[src/rtl/gray_ptr_counter.sv]
// Binary up/down counter with a registered Gray-code image of the count.
// Optional macro GRAY_STEP_CHECK_EN adds a sticky step_err flag for non-unit Gray steps.
module gray_ptr_counter #(
    parameter int WIDTH = 8
) (
    input  logic             clk,
    input  logic             rst,
    input  logic             inc,
    input  logic             dec,
    input  logic             load,
    input  logic [WIDTH-1:0] load_val,
    output logic [WIDTH-1:0] bin,
    output logic [WIDTH-1:0] gray,
    output logic             wrap
`ifdef GRAY_STEP_CHECK_EN
    ,
    output logic             step_err
`endif
);

    localparam logic [WIDTH-1:0] ONE = WIDTH'(1);

    function automatic logic [WIDTH-1:0] to_gray(input logic [WIDTH-1:0] x);
        return x ^ (x >> 1);
    endfunction

    logic             step_up;
    logic             step_dn;
    logic [WIDTH-1:0] next_bin;
    logic             next_wrap;

    assign step_up = inc & ~dec;
    assign step_dn = dec & ~inc;

    always_comb begin
        next_bin  = bin;
        next_wrap = 1'b0;
        if (load) begin
            next_bin = load_val;
        end else if (step_up) begin
            next_bin  = bin + ONE;
            next_wrap = (bin == '1);
        end else if (step_dn) begin
            next_bin  = bin - ONE;
            next_wrap = (bin == '0);
        end
    end

    // Gray is registered from next_bin so both outputs change on the same edge.
    always_ff @(posedge clk) begin
        if (rst) begin
            bin  <= '0;
            gray <= '0;
            wrap <= 1'b0;
        end else begin
            bin  <= next_bin;
            gray <= to_gray(next_bin);
            wrap <= next_wrap;
        end
    end

`ifdef GRAY_STEP_CHECK_EN
    function automatic logic is_one_hot(input logic [WIDTH-1:0] x);
        return (x != '0) && ((x & (x - ONE)) == '0);
    endfunction

    logic [WIDTH-1:0] gray_prev_p1;
    logic             step_p1;

    always_ff @(posedge clk) begin
        gray_prev_p1 <= gray;
    end

    // step_p1 marks that the current gray came from a step; compare against the prior code.
    always_ff @(posedge clk) begin
        if (rst) begin
            step_p1  <= 1'b0;
            step_err <= 1'b0;
        end else begin
            step_p1 <= ~load & (step_up | step_dn);
            if (step_p1 && !is_one_hot(gray ^ gray_prev_p1)) begin
                step_err <= 1'b1;
            end
        end
    end
`endif

endmodule

[config.mk]
export PLATFORM = ihp-sg13g2
export DESIGN_NAME = gray_ptr_counter
export DESIGN_NICKNAME = d
export VERILOG_FILES = /design/src/rtl/gray_ptr_counter.sv
export SDC_FILE = /design/constraint.sdc
export NUM_CORES = 1
export LEC_CHECK = 0
export CAP_MARGIN = 30
export CELL_PAD_IN_SITES_DETAIL_PLACEMENT = 0
export CELL_PAD_IN_SITES_GLOBAL_PLACEMENT = 1
export CORE_MARGIN = 30
export CORE_UTILIZATION = 30
export CTS_CLUSTER_SIZE = 5
export DETAILED_ROUTE_END_ITERATION = 16
export DONT_BUFFER_PORTS = 1
export PLACE_DENSITY_LB_ADDON = 0.1
export REMOVE_ABC_BUFFERS = 1
export SLEW_MARGIN = 20
export SYNTH_ARGS = -nofsm -noshare
export SYNTH_HDL_FRONTEND = slang
export SYNTH_SLANG_ARGS = --single-unit
[constraint.sdc]
create_clock -name clk -period 2 [get_ports clk]
set_input_delay 0.5 -clock clk [delete_from_list [all_inputs] [get_ports clk]]
set_output_delay 0.5 -clock clk [all_outputs]
set_load 0.02 [all_outputs]
=== After elaboration in Yosys (flattened, before gate mapping) ===
Cells that the tools add are included.

* Add/subtract/negate cells: 2
* Multipliers: 0
* Divide/modulo/power cells: 0
* $lt $le $gt $ge: 0
* Eq/ne operators: 1
* Shift operators: 0
* Muxes and demuxes: 5
* Bitwise gates (word level): 5
* Reductions and logical operators: 2

{| class="wikitable"
|+ Operators with widths
! cell !! count
|-
| $mux W8 || 3
|-
| $add A8 B1 Y8 const B || 1
|-
| $eq A8 B8 Y1 const B || 1
|-
| $logic_not A8 Y1 || 1
|-
| $sub A8 B1 Y8 const B || 1
|-
| $xor A8 B7 Y8 || 1
|-
| $and A1 B1 Y1 || 2
|-
| $mux W1 || 2
|-
| $not A1 Y1 || 2
|-
| $reduce_or A2 Y1 || 1
|}

* Bits in registers: 17
* Bits in latches: 0
* Memory bits (writable): 0
* Bits in read-only memories: 0
* Input bits: 13
* Memories: 0

=== Depth between registers and ports, before layout ===
* Depth in word-level cells: 6
* Depth in mapped cells: 6
* Gate-level depth less buffers: 6

=== Worst setup path before layout ===
No wires, ideal clock.

* Path kind: input-to-reg
* Start point: in dec
* End point: reg gray[4]
* Setup time: 0.122 ns
* Arrival: 1.243 ns
* Data required time: 1.878 ns
* Path slack: 0.635 ns
* Stages on the path: 6
* Cell sequence: nand3b_1 nor3_2 or4_1 nand3_1 xnor2_1 nor2_1

* Word-level cells in the longest chain between the ends: 5

{| class="wikitable"
|+ Ends and longest elaborated chain
! item !! line !! text
|-
| from (decl) || 9 || <nowiki>input logic dec,</nowiki>
|-
| $and A1 B1 Y1 or $not A1 Y1 (tied branches) || 33, 32 ||
|-
| $mux W8 or $and A1 B1 Y1 (tied branches) || 43, 32 ||
|-
| $mux W8 * || 40 || <nowiki>end else if (step_up) begin</nowiki>
|-
| $mux W8 * || 38 || <nowiki>if (load) begin</nowiki>
|-
| $xor A8 B7 Y8 * || 24 || <nowiki>return x ^ (x >> 1);</nowiki>
|-
| to (signal assigned) || 57 || <nowiki>gray <= to_gray(next_bin);</nowiki>
|-
| to (decl) || 13 || <nowiki>output logic [WIDTH-1:0] gray,</nowiki>
|}

Mark *: on every way between the ends. The rest lies on a longest branch, timed or not.
A chain may end at the register's enable or synchronous reset.

=== Worst setup path in the final report ===
* Start point: reg bin[0]
* End point: reg gray[4]

* Word-level cells in the longest chain between the ends: 5

{| class="wikitable"
|+ Ends and longest elaborated chain
! item !! line !! text
|-
| from (decl) || 12 || <nowiki>output logic [WIDTH-1:0] bin,</nowiki>
|-
| from (signal assigned) || 56 || <nowiki>bin <= next_bin;</nowiki>
|-
| $sub A8 B1 Y8 || 44 || <nowiki>next_bin = bin - ONE;</nowiki>
|-
| $mux W8 || 43 || <nowiki>end else if (step_dn) begin</nowiki>
|-
| $mux W8 * || 40 ||
|-
| $mux W8 * || 38 ||
|-
| $xor A8 B7 Y8 * || 24 ||
|}

Marked as above.

==> summary.md <==
| Metric | Value |
|---|---|
| Routed wl Metal3 | about 1.5 mm |
| Hold Path Depth | 1 |
| Slew Limit Fails | 0 |
| Startpoint Class | register |
| DR WL/cell | around 28 um |
| Max-fanout violation count | 0 |
| GRT Total Usage | 0.0281 |
| Final min period | between 1 and 1.5 ns |
| Initial DRC Count | 34 |
| Util after Layout | 0.331 |
| CTS tree | done |
| Worst-margin pin slew | roughly 0.27 ns |
| Worst relative slew slack | 0.893 |
| Clock Skew | roughly 0.0036 ns |
| Worst Setup End Kind | register |
| Routed WL | 3.59 mm |
| CTS root buffer | buf_4 |
| Rows | 20 |
| Core Area | around 5700 um2 |
| Number of remaining DRC errors | 0 |
| Setup CP Type | reg -> reg |
| Reg clk slew, reported paths | around 0.04 ns |
| CTS resizes | 0 |
| Metal2 Wirelength | a little over 2 mm |
| Cell Pwr Density | 393 nW/um2 |
| Total CTS buffers | 5 |
| Synth Flop Type | dfrbpq_1 |
| Crit-path max FO | 7 |
| Grt total ovfl | 0 |
| Synth Register Bits | 16 |
| Total power | 0.747 mW |
| Cells after Synth | 111 |
| Final hold violations | 0 |
| Metal4 WL post-DR | between 15 and 20 um |
| Die Span Y | between 100 and 150 um |
| Area Overhead vs Synth | 9.18% |
| Hold-fix buffers, CTS | 0 |
| Tcrit/Tclk final | 0.670 |
| N_taps | 0 |
| Initial antenna violation count | 0 |
| Crit path required time | 2.07 ns |
| Drt pass-1 iters | 4 |
| Starting Density | 0.303 |
| IO Count | 30 |
| Min Hold Slack | around 0.37 ns |
| # setup viols final | 0 |
| CTS Sinks | 16 |
| # Max-Cap Violations | 0 |
| Clk buf depth | 2 |
| Maximum vdd drop | 0.00239 V |
| Die width | ~140 um |
| Setup TNS Final | 0 ns |
| Synth warn | 1 |
| RD Place Congestion | about 0.5 |
| Yosys cell types | 27 |
| Nets@finish | around 140 |
| Largest net degree at the start of global routing | 21 |
| Vias in the first global route | about 730 |
| Worst Hold Class | in -> reg |
| Unrepaired setup endpoints after global routing | false |
| Hold Startpoint | rst |
| Setup Fix Bufs, Post-CTS | 0 |
| PortBufs | 0 |
| Reg2reg start | bin[0] |
| Antenna Cells | 0 |
| Die ar. | ~19000 um2 |
| Leak | around 240 nW |
| Run status | complete, no violations |
| Total number of vias | ~700 |
| Reg2Reg Depth | 6 |
| Worst Setup Slack, final | around 0.66 ns |
| Skew-Pair Late Insertion Delay | between 0.15 and 0.2 ns |
| Remaining antenna violation count | 0 |
| Share of layout cells above drive strength 1 | 0.0625 |
| Fmax | about 750 MHz |
| CTS H-tree lvls | 2 |
| Sequential share of the synthesized area | 0.450 |
| Crit. Startpoint | bin[0] |
| Vias/cell | between 5 and 6 |
| Arr. time, crit path | 1.41 ns |
| First-pass GRT wire length | 5.29 mm |
| Post-DP HPWL | ~2.8 mm |
| Cell area after synthesis | approximately 1700 um2 |
| Post-placement worst setup slack | between 0.4 and 0.5 ns |
| Syn_area_per_cell | ~16 um2 |
state kept, by name, indices dropped and copies added, names as in the netlist:
name	count
bin	8
gray	7
wrap	1
synth_stat cells, drive strengths merged (3+ instances only):
library cell / n / area share
dfrbpq: 16 / 0.45
nor2: 12 / 0.050
xnor2: 11 / 0.092
o21ai: 10 / 0.052
nor2b: 8 / 0.042
nand3: 7 / 0.036
nand2: 5 / 0.021
a21oi: 4 / 0.021
buf: 4 / 0.017
nand2b: 4 / 0.021
or2: 4 / 0.022
xor2: 4 / 0.033
inv: 3 / 0.0094
nor3: 3 / 0.020
or4: 3 / 0.025
cell usage in the layout (no fill, tap or decap):
master / count
nand3b_1: 2
and2_1: 1
nor3_2: 1
nor2b_1: 8
nand2b_1: 4
nand3_1: 7
buf_1: 1
mux2_2: 1
buf_4: 5
inv_1: 3
or2_2: 1
nor4_1: 2
a21o_1: 1
or4_1: 3
nand4_1: 1
xor2_1: 4
tiehi: 16
or2_1: 3
dfrbpq_1: 16
a21oi_1: 4
nor2_1: 12
xnor2_1: 11
nand2_1: 5
o21ai_1: 10
nor3_1: 2
a22oi_1: 2
and3_1: 1
or3_1: 1
per-layer routing:
layer | up-vias | global-route usage | share of wire
Metal1 | 409 | - | -
Metal2 | 300 | 0.0684 | 0.57
Metal3 | 4 | 0.0464 | 0.42
Metal4 | 0 | 0 | 0.0053
Metal5 | - | 0 | 0
power breakdown:
group | total, mW | switching, mW | internal [mW]
Clock | 0.165 | 0.0728 | 0.0914
Combinational | 0.0779 | 0.0372 | 0.0408
Sequential | 0.504 | 0.0358 | 0.469
kinds of logic (layout without fill, tap and decap cells):
family	after synthesis	after routing	synth area share
buffers and inverters	7	9	0.0261
other	1	16	0.00417
xor gates and xnor gates	15	15	0.125
DFF	16	16	0.450
muxes	1	1	0.0115
and+or+nand+nor	54	54	0.290
AOI/OAI and AO/OA	17	17	0.0928
cell type report:
cell class	instances	area [um2]
Fill cell	393	3830
Multi-Input combinational cell	87	904
Sequential cell	16	784
Tie cell	16	116
Clock buffer	5	72.6
Inverter	3	16.3
Timing Repair Buffer	1	7.26
critical path: stages, from the launching register on:
cell and delay, ns:
dfrbpq_1 0.29, nand3b_1 0.24, nor3_2 0.25, or4_1 0.15
nand3_1 0.12, xnor2_1 0.12, nor2_1 0.05
worst paths after layout:
| kind | to | slack, ns |
|---|---|---|
| setup reg to reg | gray[4] | 0.66 |
| hold / removal | bin[3] | 0.37 |
| setup / recovery | gray[4] | 0.66 |
| hold reg to reg | wrap | 0.47 |
through the flow:
stage                     area (um2)  std cells
after global placement          1830        123
after CTS                       1900        128
after global routing            1900        128
final                           1900        128
after detailed placement        1830        123
after floorplan                 1820        122
Note: power is estimated with default switching activity, not from simulation.
